<file path="src/rtl/video_frame_crc.sv">
// Per-frame video signature: CRC-32/MPEG-2 over active pixels plus pixel and line counts.
// Results are latched at each frame boundary and handed off over a valid/ack interface.
module video_frame_crc #(
    parameter int unsigned BPC    = 5,
    parameter int unsigned PIXW   = 24,
    parameter int unsigned LINEW  = 16,
    parameter int unsigned FRAMEW = 16
) (
    input  logic              clk_pix,
    input  logic              rst_pix_n,
    input  logic              en,
    input  logic              disp_de,
    input  logic              disp_frame,
    input  logic [BPC-1:0]    disp_r,
    input  logic [BPC-1:0]    disp_g,
    input  logic [BPC-1:0]    disp_b,
    output logic [31:0]       res_crc,
    output logic [PIXW-1:0]   res_pix,
    output logic [LINEW-1:0]  res_lines,
    output logic [FRAMEW-1:0] res_frame,
    output logic              res_valid,
    input  logic              res_ack,
    output logic              overrun
);

    localparam int unsigned DW      = 3 * BPC;
    localparam logic [31:0] CrcPoly = 32'h04C1_1DB7;
    localparam logic [31:0] CrcInit = 32'hFFFF_FFFF;

    typedef enum logic [0:0] {StSync, StRun} state_e;

    state_e            state_q, state_d;
    logic [31:0]       crc_q, crc_d;
    logic [PIXW-1:0]   pix_q, pix_d;
    logic [LINEW-1:0]  line_q, line_d;
    logic              de_prev_q, de_prev_d;
    logic [FRAMEW-1:0] frame_cnt_q, frame_cnt_d;
    logic [31:0]       res_crc_q, res_crc_d;
    logic [PIXW-1:0]   res_pix_q, res_pix_d;
    logic [LINEW-1:0]  res_lines_q, res_lines_d;
    logic [FRAMEW-1:0] res_frame_q, res_frame_d;
    logic              res_valid_q, res_valid_d;
    logic              overrun_q, overrun_d;

    logic              latch;
    logic              restart;
    logic              accumulate;
    logic [31:0]       base_crc;
    logic [PIXW-1:0]   base_pix;
    logic [LINEW-1:0]  base_line;
    logic              base_prev;
    logic [DW-1:0]     pixel;

    assign pixel = {disp_r, disp_g, disp_b};

    // Fold a whole pixel word into the CRC, MSB first, one bit per unrolled stage.
    function automatic logic [31:0] crc_update(input logic [31:0] crc, input logic [DW-1:0] data);
        logic [31:0] c;
        c = crc;
        for (int i = 0; i < DW; i++) begin
            if (c[31] ^ data[DW-1-i]) begin
                c = {c[30:0], 1'b0} ^ CrcPoly;
            end else begin
                c = {c[30:0], 1'b0};
            end
        end
        return c;
    endfunction

    // FSM next state, accumulator update and result latch/handshake.
    always_comb begin
        state_d     = state_q;
        frame_cnt_d = frame_cnt_q;
        res_crc_d   = res_crc_q;
        res_pix_d   = res_pix_q;
        res_lines_d = res_lines_q;
        res_frame_d = res_frame_q;
        res_valid_d = res_valid_q;
        overrun_d   = overrun_q;
        latch       = 1'b0;
        restart     = 1'b0;
        accumulate  = 1'b0;

        unique case (state_q)
            StSync: begin
                if (!en) begin
                    restart = 1'b1;
                end else if (disp_frame) begin
                    // Preceding frame was partial: start fresh, latch nothing.
                    state_d    = StRun;
                    restart    = 1'b1;
                    accumulate = 1'b1;
                end
            end
            StRun: begin
                if (!en) begin
                    state_d = StSync;
                    restart = 1'b1;
                end else if (disp_frame) begin
                    latch      = 1'b1;
                    restart    = 1'b1;
                    accumulate = 1'b1;
                end else begin
                    accumulate = 1'b1;
                end
            end
            default: begin
                state_d = StSync;
                restart = 1'b1;
            end
        endcase

        // A pixel coincident with disp_frame belongs to the new frame, so it folds
        // into freshly initialised accumulators.
        base_crc  = restart ? CrcInit : crc_q;
        base_pix  = restart ? '0 : pix_q;
        base_line = restart ? '0 : line_q;
        base_prev = restart ? 1'b0 : de_prev_q;

        crc_d     = base_crc;
        pix_d     = base_pix;
        line_d    = base_line;
        de_prev_d = base_prev;

        if (accumulate) begin
            de_prev_d = disp_de;
            if (disp_de) begin
                crc_d = crc_update(base_crc, pixel);
                if (!(&base_pix)) begin
                    pix_d = base_pix + PIXW'(1);
                end
                if (!base_prev && !(&base_line)) begin
                    line_d = base_line + LINEW'(1);
                end
            end
        end

        if (latch) begin
            res_crc_d   = crc_q;
            res_pix_d   = pix_q;
            res_lines_d = line_q;
            res_frame_d = frame_cnt_q;
            frame_cnt_d = frame_cnt_q + FRAMEW'(1);
            res_valid_d = 1'b1;
            // An ack in the latch cycle consumes the old result, so no overrun.
            if (res_valid_q && !res_ack) begin
                overrun_d = 1'b1;
            end
        end else if (res_valid_q && res_ack) begin
            res_valid_d = 1'b0;
        end
    end

    // State and output registers with asynchronous active-low reset.
    always_ff @(posedge clk_pix or negedge rst_pix_n) begin
        if (!rst_pix_n) begin
            state_q     <= StSync;
            crc_q       <= CrcInit;
            pix_q       <= '0;
            line_q      <= '0;
            de_prev_q   <= 1'b0;
            frame_cnt_q <= '0;
            res_crc_q   <= CrcInit;
            res_pix_q   <= '0;
            res_lines_q <= '0;
            res_frame_q <= '0;
            res_valid_q <= 1'b0;
            overrun_q   <= 1'b0;
        end else begin
            state_q     <= state_d;
            crc_q       <= crc_d;
            pix_q       <= pix_d;
            line_q      <= line_d;
            de_prev_q   <= de_prev_d;
            frame_cnt_q <= frame_cnt_d;
            res_crc_q   <= res_crc_d;
            res_pix_q   <= res_pix_d;
            res_lines_q <= res_lines_d;
            res_frame_q <= res_frame_d;
            res_valid_q <= res_valid_d;
            overrun_q   <= overrun_d;
        end
    end

    assign res_crc   = res_crc_q;
    assign res_pix   = res_pix_q;
    assign res_lines = res_lines_q;
    assign res_frame = res_frame_q;
    assign res_valid = res_valid_q;
    assign overrun   = overrun_q;

endmodule

</file>
<file path="config.mk">
export PLATFORM = asap7
export DESIGN_NAME = video_frame_crc
export DESIGN_NICKNAME = d
export VERILOG_FILES = /design/src/rtl/video_frame_crc.sv
export SDC_FILE = /design/constraint.sdc
export NUM_CORES = 1
export LEC_CHECK = 0
export ABC_CLOCK_PERIOD_IN_PS = 1124
export BUFFER_PORTS_ARGS = -buffer_cell BUFx2_ASAP7_75t_R
export CAP_MARGIN = 20
export CELL_PAD_IN_SITES_DETAIL_PLACEMENT = 0
export CELL_PAD_IN_SITES_GLOBAL_PLACEMENT = 1
export CORE_ASPECT_RATIO = 0.8
export CORE_MARGIN = 0.75
export CORE_UTILIZATION = 35
export CORNER = WC
export CTS_CLUSTER_SIZE = 24
export DETAILED_ROUTE_END_ITERATION = 8
export PLACE_DENSITY_LB_ADDON = 0.1
export SLEW_MARGIN = 40
export SYNTH_ARGS = -nofsm -noshare
export SYNTH_HDL_FRONTEND = slang
export SYNTH_SLANG_ARGS = --single-unit
</file>
<file path="constraint.sdc">
# times in ps, capacitances in fF
create_clock -name clk_pix -period 1124 [get_ports clk_pix]
set_input_delay 168.6 -clock clk_pix [delete_from_list [all_inputs] [get_ports clk_pix]]
set_output_delay 168.6 -clock clk_pix [all_outputs]
set_load 1 [all_outputs]
</file>
<file path="asap7_excerpts/config.mk">
# Some lines of asap7/config.mk
# A value set with ?= is a default, which the design's own settings replace.
export DONT_USE_CELLS          = *x1p*_ASAP7* *xp*_ASAP7*
export DONT_USE_CELLS          += SDF* ICG*
export IO_PLACER_H             ?= M4
export IO_PLACER_V             ?= M5
export MIN_ROUTING_LAYER       ?= M2
export MIN_CLK_ROUTING_LAYER   ?= M4
export MAX_ROUTING_LAYER       ?= M7
</file>
<file path="asap7_excerpts/tech.lef">
# Some lines of asap7/lef/asap7_tech_1x_201209.lef
LAYER M1
  TYPE ROUTING ;
  DIRECTION VERTICAL ;
  PITCH 0.036 ;
  WIDTH 0.018 ;
END M1
LAYER M2
  TYPE ROUTING ;
  DIRECTION HORIZONTAL ;
  WIDTH 0.018 ;
  PITCH 0.045 0.036 ;
END M2
LAYER M3
  TYPE ROUTING ;
  DIRECTION VERTICAL ;
  PITCH 0.036 ;
  WIDTH 0.018 ;
END M3
LAYER M4
  TYPE ROUTING ;
  DIRECTION HORIZONTAL ;
  PITCH 0.048 ;
  WIDTH 0.024 ;
END M4
LAYER M5
  TYPE ROUTING ;
  DIRECTION VERTICAL ;
  PITCH 0.048 ;
  WIDTH 0.024 ;
END M5
LAYER M6
  TYPE ROUTING ;
  DIRECTION HORIZONTAL ;
  PITCH 0.064 ;
  WIDTH 0.032 ;
END M6
LAYER M7
  TYPE ROUTING ;
  DIRECTION VERTICAL ;
  PITCH 0.064 ;
  WIDTH 0.032 ;
  TYPE ROUTING ;
  DIRECTION VERTICAL ;
END M7
# Some lines of asap7/lef/asap7sc7p5t_28_R_1x_220121a.lef
SITE asap7sc7p5t
  CLASS CORE ;
  SIZE 0.054 BY 0.270 ;
END asap7sc7p5t
</file>
<file path="asap7_excerpts/setRC.tcl">
# Some lines of asap7/setRC.tcl
# kohm/um and fF/um, for estimates until the routed wires are extracted.
set_layer_rc -layer M2 -resistance 4.62311E-02 -capacitance 1.84542E-01
set_layer_rc -layer M3 -resistance 3.63251E-02 -capacitance 1.53955E-01
set_layer_rc -layer M4 -resistance 2.03083E-02 -capacitance 1.89434E-01
set_layer_rc -layer M5 -resistance 1.93005E-02 -capacitance 1.71593E-01
set_layer_rc -layer M6 -resistance 1.18619E-02 -capacitance 1.76146E-01
set_layer_rc -layer M7 -resistance 1.25311E-02 -capacitance 1.47030E-01
set_wire_rc -signal -resistance 3.23151E-02 -capacitance 1.73323E-01
set_wire_rc -clock -resistance 5.13971E-02 -capacitance 1.44549E-01
</file>
<file path="asap7_excerpts/cells.lib">
/* An excerpt, not the whole library; the values are those that the flow read. Cells: for some kinds
   of gate, the type with the most instances after synthesis of the first run. Some cells of the
   worst setup path after layout of the first run are included. Some of that path's arcs have their
   delay table, with only the index points near the path's slews and loads. Of an arc's conditions,
   only those that set its delay on the path are kept. The other tables are samples, cut to their
   first index points. Units and nominal conditions, the same in each file, are given once. Other
   cells, attributes and tables are omitted. */
/* asap7/lib/NLDM/asap7sc7p5t_INVBUF_RVT_SS_nldm_220122.lib.gz */
library (asap7sc7p5t_INVBUF_RVT_SS_nldm_211120) {
  delay_model : table_lookup;
  capacitive_load_unit (1,ff);
  leakage_power_unit : "1pW";
  time_unit : "1ps";
  voltage_unit : "1V";
  input_threshold_pct_fall : 50;
  input_threshold_pct_rise : 50;
  nom_temperature : 100;
  nom_voltage : 0.63;
  output_threshold_pct_fall : 50;
  output_threshold_pct_rise : 50;
  slew_lower_threshold_pct_fall : 10;
  slew_lower_threshold_pct_rise : 10;
  slew_upper_threshold_pct_fall : 90;
  slew_upper_threshold_pct_rise : 90;
  operating_conditions (PVT_0P63V_100C) {
    process : 1;
    temperature : 100;
    voltage : 0.63;
  }
  lu_table_template (delay_template_7x7_x1) {
    variable_1 : input_net_transition;
    variable_2 : total_output_net_capacitance;
  }
  cell (BUFx6f_ASAP7_75t_R) {
    area : 0.1458;
    pin (Y) {
      direction : output;
      function : "A";
      timing () {
        related_pin : "A";
        timing_sense : positive_unate;
        timing_type : combinational;
        cell_rise (delay_template_7x7_x1) {
          index_1 ("20, 40, 80");
          index_2 ("5.76, 11.52");
          values ( \
            "29.8465, 36.5101", \
            "36.4116, 43.1712", \
            "45.89, 52.7456" \
          );
        }
      }
    }
    pin (A) {
      direction : input;
      capacitance : 1.11924;
    }
  }
  cell (INVx1_ASAP7_75t_R) {
    area : 0.04374;
    leakage_power () {
      value : 707.158;
    }
    pin (Y) {
      direction : output;
      function : "!A";
    }
    pin (A) {
      direction : input;
      capacitance : 0.578766;
    }
  }
}
/* asap7/lib/NLDM/asap7sc7p5t_OA_RVT_SS_nldm_211120.lib.gz */
library (asap7sc7p5t_OA_RVT_SS_nldm_211120) {
  cell (OA21x2_ASAP7_75t_R) {
    area : 0.10206;
    leakage_power () {
      value : 2495.68;
    }
    pin (Y) {
      direction : output;
      function : "(A1 * B) + (A2 * B)";
    }
    pin (A1) {
      direction : input;
      capacitance : 0.513005;
    }
    pin (A2) {
      direction : input;
      capacitance : 0.542924;
    }
    pin (B) {
      direction : input;
      capacitance : 0.531608;
    }
  }
}
/* asap7/lib/NLDM/asap7sc7p5t_SEQ_RVT_SS_nldm_220123.lib */
library (asap7sc7p5t_SEQ_RVT_SS_nldm_220123) {
  power_lut_template (passive_power_template_7x1) {
    variable_1 : input_transition_time;
  }
  cell (DFFASRHQNx1_ASAP7_75t_R) {
    area : 0.37908;
    leakage_power () {
      value : 4004.39;
    }
    pin (QN) {
      direction : output;
      function : "IQN";
    }
    pin (CLK) {
      direction : input;
      capacitance : 0.433982;
      internal_power () {
        when : "(!D * !RESETN * !SETN * !QN)";
        rise_power (passive_power_template_7x1) {
          index_1 ("5, 10, 20");
          values ( \
            "0.212268, 0.210696, 0.208206" \
          );
        }
      }
    }
    pin (D) {
      direction : input;
      capacitance : 0.527811;
    }
    pin (RESETN) {
      direction : input;
      capacitance : 0.704025;
    }
    pin (SETN) {
      direction : input;
      capacitance : 1.02641;
    }
    ff (IQN,IQNN) {
      clear : "!SETN";
      clocked_on : "CLK";
      next_state : "!D";
      preset : "!RESETN";
    }
  }
}
/* asap7/lib/NLDM/asap7sc7p5t_SIMPLE_RVT_SS_nldm_211120.lib.gz */
library (asap7sc7p5t_SIMPLE_RVT_SS_nldm_211120) {
  lu_table_template (delay_template_7x7_x1) {
    variable_1 : input_net_transition;
    variable_2 : total_output_net_capacitance;
  }
  cell (NAND2x1_ASAP7_75t_R) {
    area : 0.08748;
    leakage_power () {
      value : 1019.9;
    }
    pin (Y) {
      direction : output;
      function : "(!A) + (!B)";
    }
    pin (A) {
      direction : input;
      capacitance : 0.924899;
    }
    pin (B) {
      direction : input;
      capacitance : 0.924444;
    }
  }
  cell (NOR2x1_ASAP7_75t_R) {
    area : 0.08748;
    pin (Y) {
      direction : output;
      function : "(!A * !B)";
      timing () {
        related_pin : "B";
        timing_sense : negative_unate;
        timing_type : combinational;
        cell_rise (delay_template_7x7_x1) {
          index_1 ("40, 80");
          index_2 ("0.72, 1.44, 2.88");
          values ( \
            "20.4932, 26.8619, 36.9603", \
            "25.4163, 33.7926, 47.462" \
          );
        }
      }
    }
    pin (A) {
      direction : input;
      capacitance : 0.940205;
    }
    pin (B) {
      direction : input;
      capacitance : 0.955654;
    }
  }
  cell (OR3x1_ASAP7_75t_R) {
    area : 0.08748;
    pin (Y) {
      direction : output;
      function : "(A) + (B) + (C)";
      timing () {
        related_pin : "B";
        timing_sense : positive_unate;
        timing_type : combinational;
        cell_fall (delay_template_7x7_x1) {
          index_1 ("80, 160, 320");
          index_2 ("1.44, 2.88, 5.76");
          values ( \
            "63.2275, 72.5394, 88.192", \
            "74.3146, 83.9435, 100.062", \
            "91.0734, 101.278, 117.925" \
          );
        }
      }
    }
    pin (A) {
      direction : input;
      capacitance : 0.549179;
    }
    pin (B) {
      direction : input;
      capacitance : 0.510903;
    }
    pin (C) {
      direction : input;
      capacitance : 0.511424;
    }
  }
  cell (XNOR2x2_ASAP7_75t_R) {
    area : 0.16038;
    leakage_power () {
      value : 3279.96;
    }
    pin (Y) {
      direction : output;
      function : "(A * B) + (!A * !B)";
      timing () {
        related_pin : "B";
        timing_sense : positive_unate;
        timing_type : combinational;
        when : "A";
        cell_rise (delay_template_7x7_x1) {
          index_1 ("10, 20, 40");
          index_2 ("1.44, 2.88, 5.76");
          values ( \
            "33.7232, 39.672, 49.9538", \
            "36.9733, 42.9081, 53.1802", \
            "43.8652, 49.7639, 60.0391" \
          );
        }
      }
    }
    pin (A) {
      direction : input;
      capacitance : 0.902191;
    }
    pin (B) {
      direction : input;
      capacitance : 0.858791;
    }
  }
}
</file>
=== Word level (Yosys, flattened, before mapping) ===
Index checks and enable logic that the tools add are counted.

* $add $sub $neg: 3
* Mux-type cells: 64
* Bitwise gates (word level): 31
* Reduce and logical (&&, ||, !) cells: 10

{| class="wikitable"
|+ Operators with widths
! operator !! number
|-
| $mux 32 || 31
|-
| $mux 27 || 15
|-
| $not 14->14 || 15
|-
| $mux 24 || 4
|-
| $mux 16 || 4
|-
| $add 16x1->16 const B || 2
|-
| $add 24x1->24 const B || 1
|-
| $reduce_and 24->1 || 1
|-
| $reduce_and 16->1 || 1
|-
| $xor 1x1->1 || 15
|-
| $mux 1 || 9
|-
| $logic_and 1x1->1 || 3
|-
| $logic_not 1->1 || 3
|-
| $pmux 1 s2 || 1
|-
| $reduce_and 2->1 || 1
|-
| $reduce_bool 2->1 || 1
|-
| $not 1->1 || 1
|}

* Bits in registers: 180
* Input port bits: 21
* Output and inout bits: 90
* Logic and storage cells: 120

=== Longest topological paths before layout ===
Gate-level depths: netlist of the first run.

* Depth in word-level cells: 63
* Mapped depth: 11
* Gate-level depth less buffers: 8

=== Least setup slack after synthesis of the first run ===
No wires, ideal clock.

* Path kind: input to register
* Start: in en
* End: reg frame_cnt_q[15]
* Data arrival time: 654.9 ps
* Required time: 1089.7 ps
* Slack: 434.8 ps
* Stages: 9
* Buffers on the path: 1
* Cell sequence: BUFx4f INVx3 OR3x1 OR5x1 OR5x1 OR4x1 OR4x1 NOR2x1 XNOR2x2

* Cells in the longest elaborated chain, start to end: 2

{| class="wikitable"
|+ Ends and longest elaborated chain
! what !! RTL line !! RTL
|-
| start: declaration || 11 || <nowiki>input logic en,</nowiki>
|-
| $mux 1 || 96 || <nowiki>if (!en) begin</nowiki>
|-
| $mux 1 || 84 || <nowiki>unique case (state_q)</nowiki>
|-
| end signal: assignment || 175 || <nowiki>frame_cnt_q <= frame_cnt_d;</nowiki>
|-
| end: declaration || 37 || <nowiki>logic [FRAMEW-1:0] frame_cnt_q, frame_cnt_d;</nowiki>
|}

Every way passes these cells.
A chain may end at the register's enable or synchronous reset.

=== Final worst setup path of the first run ===
Ends and elaborated chain as after synthesis.

=== Use of the excerpt's cells after synthesis of the first run ===
{| class="wikitable"
|+ Instances and area
! cell !! number !! area of all instances (µm²)
|-
| DFFASRHQNx1 || 180 || 68.234
|-
| XNOR2x2 || 119 || 19.085
|-
| INVx1 || 111 || 4.855
|-
| NAND2x1 || 108 || 9.448
|-
| OA21x2 || 100 || 10.206
|-
| OR3x1 || 55 || 4.811
|-
| NOR2x1 || 21 || 1.837
|-
| types not in the excerpt (28) || 404 || 46.496
|-
| total || 1098 || 164.973
|}

=== Cell delays on the worst setup path of the routed design of the first run ===
Loads are pin plus wire capacitance. Wire resistance can move a delay away from a plain table lookup.

* Path kind: input to register
* Input arrival: 168.6 ps

{| class="wikitable"
|+ Arc by arc
! cell !! pins !! edge in and out !! wire delay to the input (ps) !! input transition (ps) !! fanout !! output load (fF) !! arc delay (ps) !! output arrival (ps)
|-
| BUFx2 || A->Y || rise->rise || 0.0 || 0.1 || 7 || 6.39 || 38.9 || 207.5
|-
| BUFx6f || A->Y || rise->rise || 1.2 || 53.3 || 9 || 9.71 || 43.7 || 252.4
|-
| INVx3 || A->Y || rise->fall || 0.8 || 31.4 || 37 || 30.38 || 58.8 || 312.0
|-
| OR3x1 || B->Y || fall->fall || 12.3 || 120.9 || 3 || 3.00 || 78.7 || 403.0
|-
| OR5x1 || E->Y || fall->fall || 0.9 || 44.7 || 4 || 3.09 || 96.8 || 500.7
|-
| OR5x1 || E->Y || fall->fall || 0.3 || 52.4 || 3 || 2.48 || 93.4 || 594.5
|-
| OR4x1 || D->Y || fall->fall || 0.2 || 46.2 || 2 || 1.61 || 71.2 || 665.9
|-
| OR4x1 || D->Y || fall->fall || 0.1 || 33.1 || 3 || 2.70 || 76.8 || 742.8
|-
| NOR2x1 || B->Y || fall->rise || 0.3 || 44.0 || 1 || 0.96 || 23.2 || 766.3
|-
| XNOR2x2 || B->Y || rise->rise || 0.1 || 29.0 || 1 || 0.59 || 36.6 || 802.9
|}

* Data arrival time: 803.0 ps
* Required time: 1198.5 ps
* Slack: 395.5 ps

==> flow_metrics.env, run 1 <==
export IMPL_outcome="complete, no violations"
export IMPL_fillers=2358
export IMPL_start_util_pct=35.5
export IMPL_drt_iter0_drc=182
export IMPL_p_per_area_nw_per_um2=3090
export IMPL_dp_cells=1491
export IMPL_cts_buffer_depth=2
export IMPL_layout_drive_gt1_share_pct=38.4
export IMPL_clk_pin_slew_worst_paths_ps=21
export IMPL_avgSynthCellArea_sq_um=0.150
export IMPL_grt_overflow=0
export IMPL_insertedDiodeCount=0
export IMPL_layout_common_cells="DFFASRHQNx1, TIEHIx1, XNOR2x2"
export IMPL_final_nets=1396
export IMPL_maxSlewHeadroom_pct=44.3
export IMPL_cts_repair_resized=0
export IMPL_timing_final_crit_share_pct=64.8
export IMPL_cts_buffers_inserted=17
export IMPL_via_per_inst=7.14
export IMPL_die_h_microns=20.9
export IMPL_path_cells="BUFx2, BUFx6f, INVx3, OR3x1, OR5x1, OR5x1, OR4x1, OR4x1, NOR2x1, XNOR2x2"
export IMPL_critPathMaxStageDelay_ps=97
export IMPL_drt_m2_wl_microns=1870
export IMPL_wl_m4_microns=209
export IMPL_clockRootBuffer="BUFx8"
export IMPL_syn_area_sq_um=165
export IMPL_die_width_microns=25.8
export IMPL_hold_viol_final=0
export IMPL_setup_tns_ps=0
export IMPL_synth_seq_cells=180
export IMPL_area_delta_synth_final_pct=16.9
export IMPL_num_io_pins=111
export IMPL_synth_warnings=1
export IMPL_cp_data_required_time_ps=1198
export IMPL_finalNonFillerCells=1529
export IMPL_path_max_fanout=37
export IMPL_post_route_util_pct=41.5
export IMPL_hpwlAfterDp_microns=2760
export IMPL_irDropWorstVdd_mv=0.892
export IMPL_htree_levels=4
export IMPL_critPathBufInv=3
export IMPL_rsz0062_at_grt="false"
export IMPL_period_minus_slack_ps=729
export IMPL_ant_nets=0
export IMPL_highest_layer="M5"
export IMPL_worst_r2r_cell_count=8
export IMPL_cap_violations=0
export IMPL_rows=71
export IMPL_synth_top_area_share_pct=41.4
export IMPL_hold_buffers=0
export IMPL_io_buffers=110
export IMPL_synth_top_area_cell="DFFASRHQNx1"
export IMPL_m3_length_microns=1570
export IMPL_critical_path_arrival_ps=803
export IMPL_hold_path_class="in2async"
export IMPL_gp_congestion=0.572
export IMPL_cts_tree="built"
export IMPL_fin_skew_ps=9.68
export IMPL_drc=0
export IMPL_grt_pass1_vias=9349
export IMPL_yosysSeqAreaShare_pct=41.4
export IMPL_cts_setup_buffers=0
export IMPL_dr_pass1_iters=4
export IMPL_ys_types=35
export IMPL_critPathTopFamily="simple AND/OR/NAND/NOR gates"
export IMPL_crit_slowest_cell="OR5x1"
export IMPL_leakage_nw=1900
export IMPL_ys_top_cells_by_area="DFFASRHQNx1, XNOR2x2, OA21x2"
export IMPL_cp_depth=10
export IMPL_setup_viol=0
export IMPL_grt_pass1_wl_microns=5580
export IMPL_criticalPathCategory="in2reg"
export IMPL_vias=10917
export IMPL_start_kind="input port"
export IMPL_fp_coreArea_sq_um=465
export IMPL_cts_sinks=180
export IMPL_wirelength_microns=3710
export IMPL_tightest_slew_ps=178
export IMPL_critPathCaptureType="flop"
export IMPL_routedWlPerCell_microns=2.43
export IMPL_fmax_mhz=1370
export IMPL_grt_usage_pct=8.37
export IMPL_grt_max_degree=57
export IMPL_finalMaxSlewViolations=0
export IMPL_die_area_sq_um=539
export IMPL_synthCells=1098
export IMPL_clk_latency_ps=117
==> metrics by stage <==
| step | total power, mW | setup slack (ps) | area [sq um] | hold slack, ps |
|---|---|---|---|---|
| floorplan | 0.389 | 435 | 173 | 89.4 |
| global placement | 0.438 | 226 | 181 | 97.3 |
| detailed placement | 0.440 | 217 | 184 | 98.4 |
| CTS | 0.600 | 333 | 192 | 74.0 |
| global route | 0.618 | 390 | 193 | 79.3 |
| finish | 0.595 | 396 | 193 | 82.1 |
==> metal layers <==
metal	global-route usage, %	vias up
M1	-	4020
M2	23.0	6413
M3	14.2	402
M4	2.63	82
M5	1.40	0
M6	0	0
M7	0	-
==> where the power goes <==
| group | leakage (nW) | switching (mW) | internal [mW] |
|---|---|---|---|
| Sequential | 454 | 0.0242 | 0.171 |
| Clock | 147 | 0.0658 | 0.0924 |
| Combinational | 1300 | 0.103 | 0.137 |
==> final timing paths <==
path | startpoint | endpoint | slack (ps)
min | rst_pix_n | res_crc[18]$_DFFE_PN1P_ | 82
max | en | frame_cnt_q[15]$_DFFE_PN0P_ | 396
max reg2reg | crc_q[27]$_DFF_PN1_ | crc_q[12]$_DFF_PN1_ | 445
max in group asynchronous | rst_pix_n | crc_q[30]$_DFF_PN1_ | 843
min in group clk_pix | res_ack | overrun$_DFFE_PN0P_ | 94
min reg2reg | overrun$_DFFE_PN0P_ | overrun$_DFFE_PN0P_ | 98
==> layout make-up <==
type	instances	area (sq um)	area share (%)
tie cells	180	7.87	4.08
clock buffers	20	5.89	3.06
flip-flops and latches	180	68.2	35.4
repair buffers	146	13.2	6.84
inverters	112	4.94	2.56
clock inverters	11	1.68	0.870
multi-input cells	738	86.8	45.0
well taps	142	4.14	2.15
==> synthesized netlist by cell type (all sizes together) <==
master,count
BUF,67
OAI22,2
DFFASRHQN,180
OAI21,14
NOR3,5
OR2,13
TIEHI,1
AO21,34
AO31,11
OA22,1
OA21,100
NOR2,21
NAND3,4
AOI22,3
OA31,11
XOR2,55
AO32,2
OA211,11
XNOR2,120
AND4,12
AND2,23
INV,112
OR4,35
NAND2,108
AOI21,25
AND3,50
AOI211,2
AO221,2
AO211,8
OR3,55
OR5,11
==> kinds of logic (layout without fill, tap and decap cells) <==
| logic type | Yosys count | in the layout | share of synthesized area (%) |
|---|---|---|---|
| AND/OR/NAND/NOR | 337 | 337 | 18.9 |
| buffers and inverters | 179 | 289 | 5.98 |
| other | 1 | 180 | 0.0265 |
| XOR/XNOR | 175 | 175 | 17.0 |
| flip-flops | 180 | 180 | 41.4 |
| AO/OA/AOI/OAI | 226 | 226 | 16.7 |
==> flip-flops by register name, summed over array words and instances (netlist names), 16 cells and up <==
signal / cells
crc_q: 32
frame_cnt_q: 16
line_q: 16
pix_q: 24
res_crc: 32
res_frame: 16
res_lines: 16
res_pix: 24
No activity file was read; power rests on OpenSTA's default activity.
==> inputs of run 2 (changes only) <==
--- a/config.mk
+++ b/config.mk
@@ -5,7 +5,7 @@
 export SDC_FILE = /design/constraint.sdc
 export NUM_CORES = 1
 export LEC_CHECK = 0
-export ABC_CLOCK_PERIOD_IN_PS = 1124
+export ABC_CLOCK_PERIOD_IN_PS = 730
 export BUFFER_PORTS_ARGS = -buffer_cell BUFx2_ASAP7_75t_R
 export CAP_MARGIN = 20
 export CELL_PAD_IN_SITES_DETAIL_PLACEMENT = 0
==> constraint.sdc (replaced) <==
# times in ps, capacitances in fF
create_clock -name clk_pix -period 730 [get_ports clk_pix]
set_input_delay 109.5 -clock clk_pix [delete_from_list [all_inputs] [get_ports clk_pix]]
set_output_delay 109.5 -clock clk_pix [all_outputs]
set_load 1 [all_outputs]
==> run 2 against run 1 <==
Compared with the run above: first-iteration DRC count increased by 13%; clock skew increased by 0.70 ps; clock power increased by 63%; core utilization decreased by 0.056 points; sequential share of layout area about the same; hold slack got worse by 66 ps; sequential power increased by 52%; cell count increased by 0.33%; flip-flop and latch count unchanged; wire length increased by 1.8%; largest power group unchanged.
==> flow_metrics.env, run 2 (synthesis results as in run 1) <==
export IMPL_p_seq_share_pct=32.1
export IMPL_cp_depth=8
export IMPL_grt_max_degree=71
export IMPL_net_switching_power_uw=307
export IMPL_dr_pass1_iters=4
export IMPL_grt_pass1_vias=9473
export IMPL_path_cells="XNOR2x2, OR4x1, OA211x2, OR3x1, OA211x2, OR3x1, NAND3x1, AO31x2"
export IMPL_path_max_fanout=7
export IMPL_period_minus_slack_ps=658
export IMPL_cts_buffer_depth=2
export IMPL_cts_repair_resized=0
export IMPL_hold_path_class="in2async"
export IMPL_criticalPathCategory="reg2reg"
export IMPL_wirelength_microns=3780
export IMPL_grt_usage_pct=8.61
export IMPL_htree_levels=4
export IMPL_worst_r2r_cell_count=8
export IMPL_rows=71
export IMPL_cap_violations=0
export IMPL_layout_drive_gt1_share_pct=38.6
export IMPL_dp_cells=1498
export IMPL_p_clk_share_pct=27.6
export IMPL_layout_common_cells="DFFASRHQNx1, TIEHIx1, BUFx2"
export IMPL_critical_path_arrival_ps=747
export IMPL_cp_data_required_time_ps=820
export IMPL_placedInstanceArea_sq_um=183
export IMPL_insertedDiodeCount=0
export IMPL_cts_setup_buffers=0
export IMPL_io_buffers=110
export IMPL_final_area_sq_um=193
export IMPL_cts_buffers_inserted=17
export IMPL_cts_tree="built"
export IMPL_rr_endpoint="crc_q[12]$_DFF_PN1_"
export IMPL_r2r_setup_slack_ps=72
export IMPL_tightest_slew_ps=176
export IMPL_crit_start="crc_q[28]$_DFF_PN1_"
export IMPL_drt_iter0_drc=205
export IMPL_die_area_sq_um=539
export IMPL_total_power_uw=931
export IMPL_outcome="complete, no violations"
export IMPL_finalWorstSetupSlack_ps=72.4
export IMPL_crit_slowest_cell="DFFASRHQNx1"
export IMPL_num_io_pins=111
export IMPL_rsz0062_at_grt="false"
export IMPL_setup_viol=0
export IMPL_setup_tns_ps=0
export IMPL_irDropWorstVdd_mv=1.76
export IMPL_critPathTopFamily="simple AND/OR/NAND/NOR gates"
export IMPL_vias=10878
export IMPL_critPathMaxStageDelay_ps=143
export IMPL_critPathCaptureType="flop"
export IMPL_clk_latency_ps=120
export IMPL_p_per_area_nw_per_um2=4830
export IMPL_grt_overflow=0
export IMPL_die_width_microns=25.8
export IMPL_finalMaxSlewViolations=0
export IMPL_start_kind="flop"
export IMPL_switching_share_pct=33.0
export IMPL_rr_startpoint="crc_q[28]$_DFF_PN1_"
export IMPL_area_delta_synth_final_pct=16.7
export IMPL_start_util_pct=35.5
export IMPL_power_internal_uw=622
export IMPL_pre_cts_ws_ps=56.4
export IMPL_clockRootBuffer="BUFx8"
export IMPL_hold_buffers=0
export IMPL_pwr_share_comb_pct=40.4
export IMPL_finalNonFillerCells=1534
export IMPL_hold_viol_final=0
export IMPL_drc=0
export IMPL_ant_nets=0
export IMPL_timing_final_crit_share_pct=90.1
export IMPL_via_per_inst=7.09
export IMPL_fin_skew_ps=10.4
export IMPL_hpwlAfterDp_microns=2750
export IMPL_fmax_mhz=1520
export IMPL_clk_pin_slew_worst_paths_ps=21
export IMPL_critPathBufInv=0
export IMPL_grt_pass1_wl_microns=5690
export IMPL_fp_coreArea_sq_um=465
export IMPL_die_h_microns=20.9
export IMPL_endpoint="crc_q[12]$_DFF_PN1_"
export IMPL_routedWlPerCell_microns=2.46
export IMPL_leakage_nw=1880
export IMPL_final_nets=1400
export IMPL_gp_congestion=0.579
export IMPL_maxSlewHeadroom_pct=44.9
export IMPL_cts_sinks=180
run 2: cell type report:
type / instances / area [sq um]
sequential: 180 / 68.2
tap: 142 / 4.14
tie: 180 / 7.87
fill: 2406 / 272
inverter: 112 / 4.94
clock buffer: 21 / 6.09
clock inverter: 11 / 1.88
timing repair buffer: 150 / 12.5
multi-input combinational: 738 / 86.8
run 2: routing by layer:
layer | global-route usage [%] | up-vias | wire (microns)
M1 | - | 4030 | -
M2 | 24.2 | 6336 | 1910
M3 | 14.0 | 427 | 1550
M4 | 2.84 | 85 | 248
M5 | 1.62 | 0 | 69
M6 | 0 | 0 | 0
M7 | 0 | - | 0
run 2: worst reg2reg max path, delay by kind of cell (launching register included):
kind	cells	stage delay, ps
compound gates	3	178
xor+xnor	1	85
flops	1	143
simple gates	4	225
run 2: how the worst min path moves through the flow:
stage	depth (start not counted)	slack [ps]	end
finish	1	16	res_pix[9]$_DFFE_PN0P_
CTS	1	10	res_pix[9]$_DFFE_PN0P_
detailed placement	2	99	overrun$_DFFE_PN0P_
global route	1	11	res_pix[3]$_DFFE_PN0P_
floorplan	0	67	crc_q[0]$_DFF_PN1_
global placement	2	98	overrun$_DFFE_PN0P_
run 2: power groups by stage:
stage	logic [mW]	registers [mW]	clock network, mW
5_1_grt	0.396	0.302	0.270
4_1_cts	0.377	0.299	0.262
3_5_place_dp	0.375	0.303	0
6_report	0.376	0.298	0.257
2_1_floorplan	0.305	0.293	0
3_3_place_gp	0.375	0.303	0
run 2: per-stage QoR:
stage | utilization (%) | hold slack (ps)
after floorplan | - | 66.7
after global placement | 39.4 | 98.4
after detailed placement | 39.5 | 99.4
after CTS | 41.2 | 10.5
after global routing | 41.4 | 10.7
final | 41.4 | 16.0
==> inputs of run 3 (changes only) <==
--- a/config.mk
+++ b/config.mk
@@ -10,7 +10,7 @@
 export CAP_MARGIN = 20
 export CELL_PAD_IN_SITES_DETAIL_PLACEMENT = 0
 export CELL_PAD_IN_SITES_GLOBAL_PLACEMENT = 1
-export CORE_ASPECT_RATIO = 0.8
+export CORE_ASPECT_RATIO = 0.9
 export CORE_MARGIN = 0.75
 export CORE_UTILIZATION = 35
 export CORNER = WC
==> run 3 against run 2 <==
Compared with the run above: sequential power hardly changed; non-clock buffer count down 3; critical path depth is the same; register-to-register slack worse by 2 ps; clock skew is 1.0 ps lower; clock power fell by 7%; hold slack better by 9.9 ps; first-iteration DRC count is 6.3% lower; flip-flop and latch count unchanged; largest cell class unchanged; highest routed layer unchanged.
==> flow_metrics.env, run 3 (synthesis results as in run 1) <==
export IMPL_p_clk_share_pct=26.3
export IMPL_cts_buffer_depth=2
export IMPL_switching_share_pct=32.8
export IMPL_irDropWorstVdd_mv=1.67
export IMPL_critical_path_arrival_ps=744
export IMPL_io_buffers=110
export IMPL_clockRootBuffer="BUFx8"
export IMPL_hold_path_class="in2async"
export IMPL_cap_violations=0
export IMPL_die_area_sq_um=539
export IMPL_via_per_inst=6.96
export IMPL_hpwlAfterDp_microns=2700
export IMPL_tightest_slew_ps=174
export IMPL_m4_usage_pct=2.64
export IMPL_htree_levels=4
export IMPL_hold_viol_final=0
export IMPL_fp_coreArea_sq_um=469
export IMPL_finalWorstSetupSlack_ps=70.0
export IMPL_use_m3_pct=15.2
export IMPL_clk_latency_ps=120
export IMPL_p_seq_share_pct=32.7
export IMPL_setup_viol=0
export IMPL_pre_cts_ws_ps=73.2
export IMPL_num_io_pins=111
export IMPL_grt_pass1_vias=9577
export IMPL_net_switching_power_uw=299
export IMPL_grt_usage_pct=8.48
export IMPL_layout_drive_gt1_share_pct=38.4
export IMPL_start_util_pct=35.2
export IMPL_pwr_share_comb_pct=41.0
export IMPL_dp_cells=1508
export IMPL_start_kind="flop"
export IMPL_area_delta_synth_final_pct=15.7
export IMPL_critPathCaptureType="flop"
export IMPL_cp_data_required_time_ps=814
export IMPL_rr_startpoint="crc_q[30]$_DFF_PN1_"
export IMPL_cts_sinks=180
export IMPL_insertedDiodeCount=0
export IMPL_grt_overflow=0
export IMPL_power_internal_uw=610
export IMPL_timing_final_crit_share_pct=90.4
export IMPL_grt_max_degree=67
export IMPL_die_h_microns=22.1
export IMPL_vias=10718
export IMPL_outcome="complete, no violations"
export IMPL_fin_skew_ps=9.34
export IMPL_drc=0
export IMPL_critPathBufInv=0
export IMPL_grt_pass1_wl_microns=5540
export IMPL_dr_pass1_iters=3
export IMPL_period_minus_slack_ps=660
export IMPL_total_power_uw=911
export IMPL_clk_pin_slew_worst_paths_ps=20
export IMPL_critPathTopFamily="simple AND/OR/NAND/NOR gates"
export IMPL_rsz0062_at_grt="false"
export IMPL_critPathMaxStageDelay_ps=156
export IMPL_cts_tree="built"
export IMPL_p_per_area_nw_per_um2=4770
export IMPL_path_cells="XNOR2x2, OR4x1, AOI22x1, OR2x2, AO21x1, AND4x1, OA21x2, OA31x2"
export IMPL_grt_busiest_layer="M2"
export IMPL_wirelength_microns=3680
export IMPL_leakage_nw=1820
export IMPL_finalMaxSlewViolations=0
export IMPL_rows=76
export IMPL_final_nets=1397
export IMPL_drt_iter0_drc=192
export IMPL_maxSlewHeadroom_pct=45.6
export IMPL_layout_common_cells="DFFASRHQNx1, TIEHIx1, BUFx2"
export IMPL_cts_repair_resized=0
export IMPL_cts_setup_buffers=0
export IMPL_routedWlPerCell_microns=2.39
export IMPL_finalNonFillerCells=1540
export IMPL_m2_usage_pct=22.0
export IMPL_crit_slowest_cell="DFFASRHQNx1"
export IMPL_die_width_microns=24.4
export IMPL_crit_start="crc_q[30]$_DFF_PN1_"
export IMPL_ant_nets=0
export IMPL_criticalPathCategory="reg2reg"
export IMPL_gp_congestion=0.550
export IMPL_fmax_mhz=1520
export IMPL_path_max_fanout=8
export IMPL_cts_buffers_inserted=17
export IMPL_setup_tns_ps=0
[run 3: cell types whose count changed in the layout (fill, tap and decap cells not counted), sizes merged]
cell,previous run,this run
BUF,171,167
CKINVDC,3,2
INV,120,121
[run 3: worst reg2reg max path, delay by kind of cell (launching register included)]
kind	cells	stage delay (ps)
compound gates	4	180
xor+xnor	1	84
simple gates	3	206
flops	1	156
[run 3: metal layers]
metal	share of wire (%)	wire length, microns	up-vias
M1	-	-	4022
M2	47	1710	6211
M3	45	1660	393
M4	6.3	230	92
M5	2.1	79	0
M6	0	0	0
M7	0	0	-
[run 3: final cells by class]
type,count,area [sq um]
Tap cell,152,4.43
Sequential cell,180,68.2
Tie cell,180,7.87
Clock buffer,20,5.66
Multi-Input combinational cell,738,86.8
Inverter,112,4.94
Fill cell,2395,278
Timing Repair Buffer,147,11.4
Clock inverter,11,1.57
[run 3: path summary, 6_finish.rpt]
path | endpoint | slack [ps] | cells past startpoint
max | crc_q[7]$_DFF_PN1_ | 70 | 8
min | res_lines[10]$_DFFE_PN0P_ | 26 | 2
max reg2reg | crc_q[7]$_DFF_PN1_ | 70 | 8
min reg2reg | line_q[15]$_DFF_PN0_ | 97 | 1
max in group asynchronous | res_crc[5]$_DFFE_PN1P_ | 471 | 3
min in group clk_pix | overrun$_DFFE_PN0P_ | 28 | 3
[run 3: per-stage QoR]
step	util, %	hold WS [ps]	area, sq um
global route	40.7	21.2	191
detailed placement	39.2	97.1	184
CTS	40.7	3.84	191
global placement	39.2	97.5	184
floorplan	-	66.7	173
finish	40.7	26.0	191
[run 3: timing repair]
item                                    4_1_cts  5_1_grt
endpoints found under the hold margin         0        3
endpoints found under the setup margin        0        0
hold buffers                                  0        1
[run 3: power by group through the flow]
stage / sequential [mW] / combinational, mW / clock, mW
floorplan: 0.293 / 0.305 / 0
global placement: 0.303 / 0.374 / 0
detailed placement: 0.303 / 0.375 / 0
CTS: 0.299 / 0.376 / 0.245
global route: 0.302 / 0.392 / 0.253
finish: 0.298 / 0.373 / 0.240
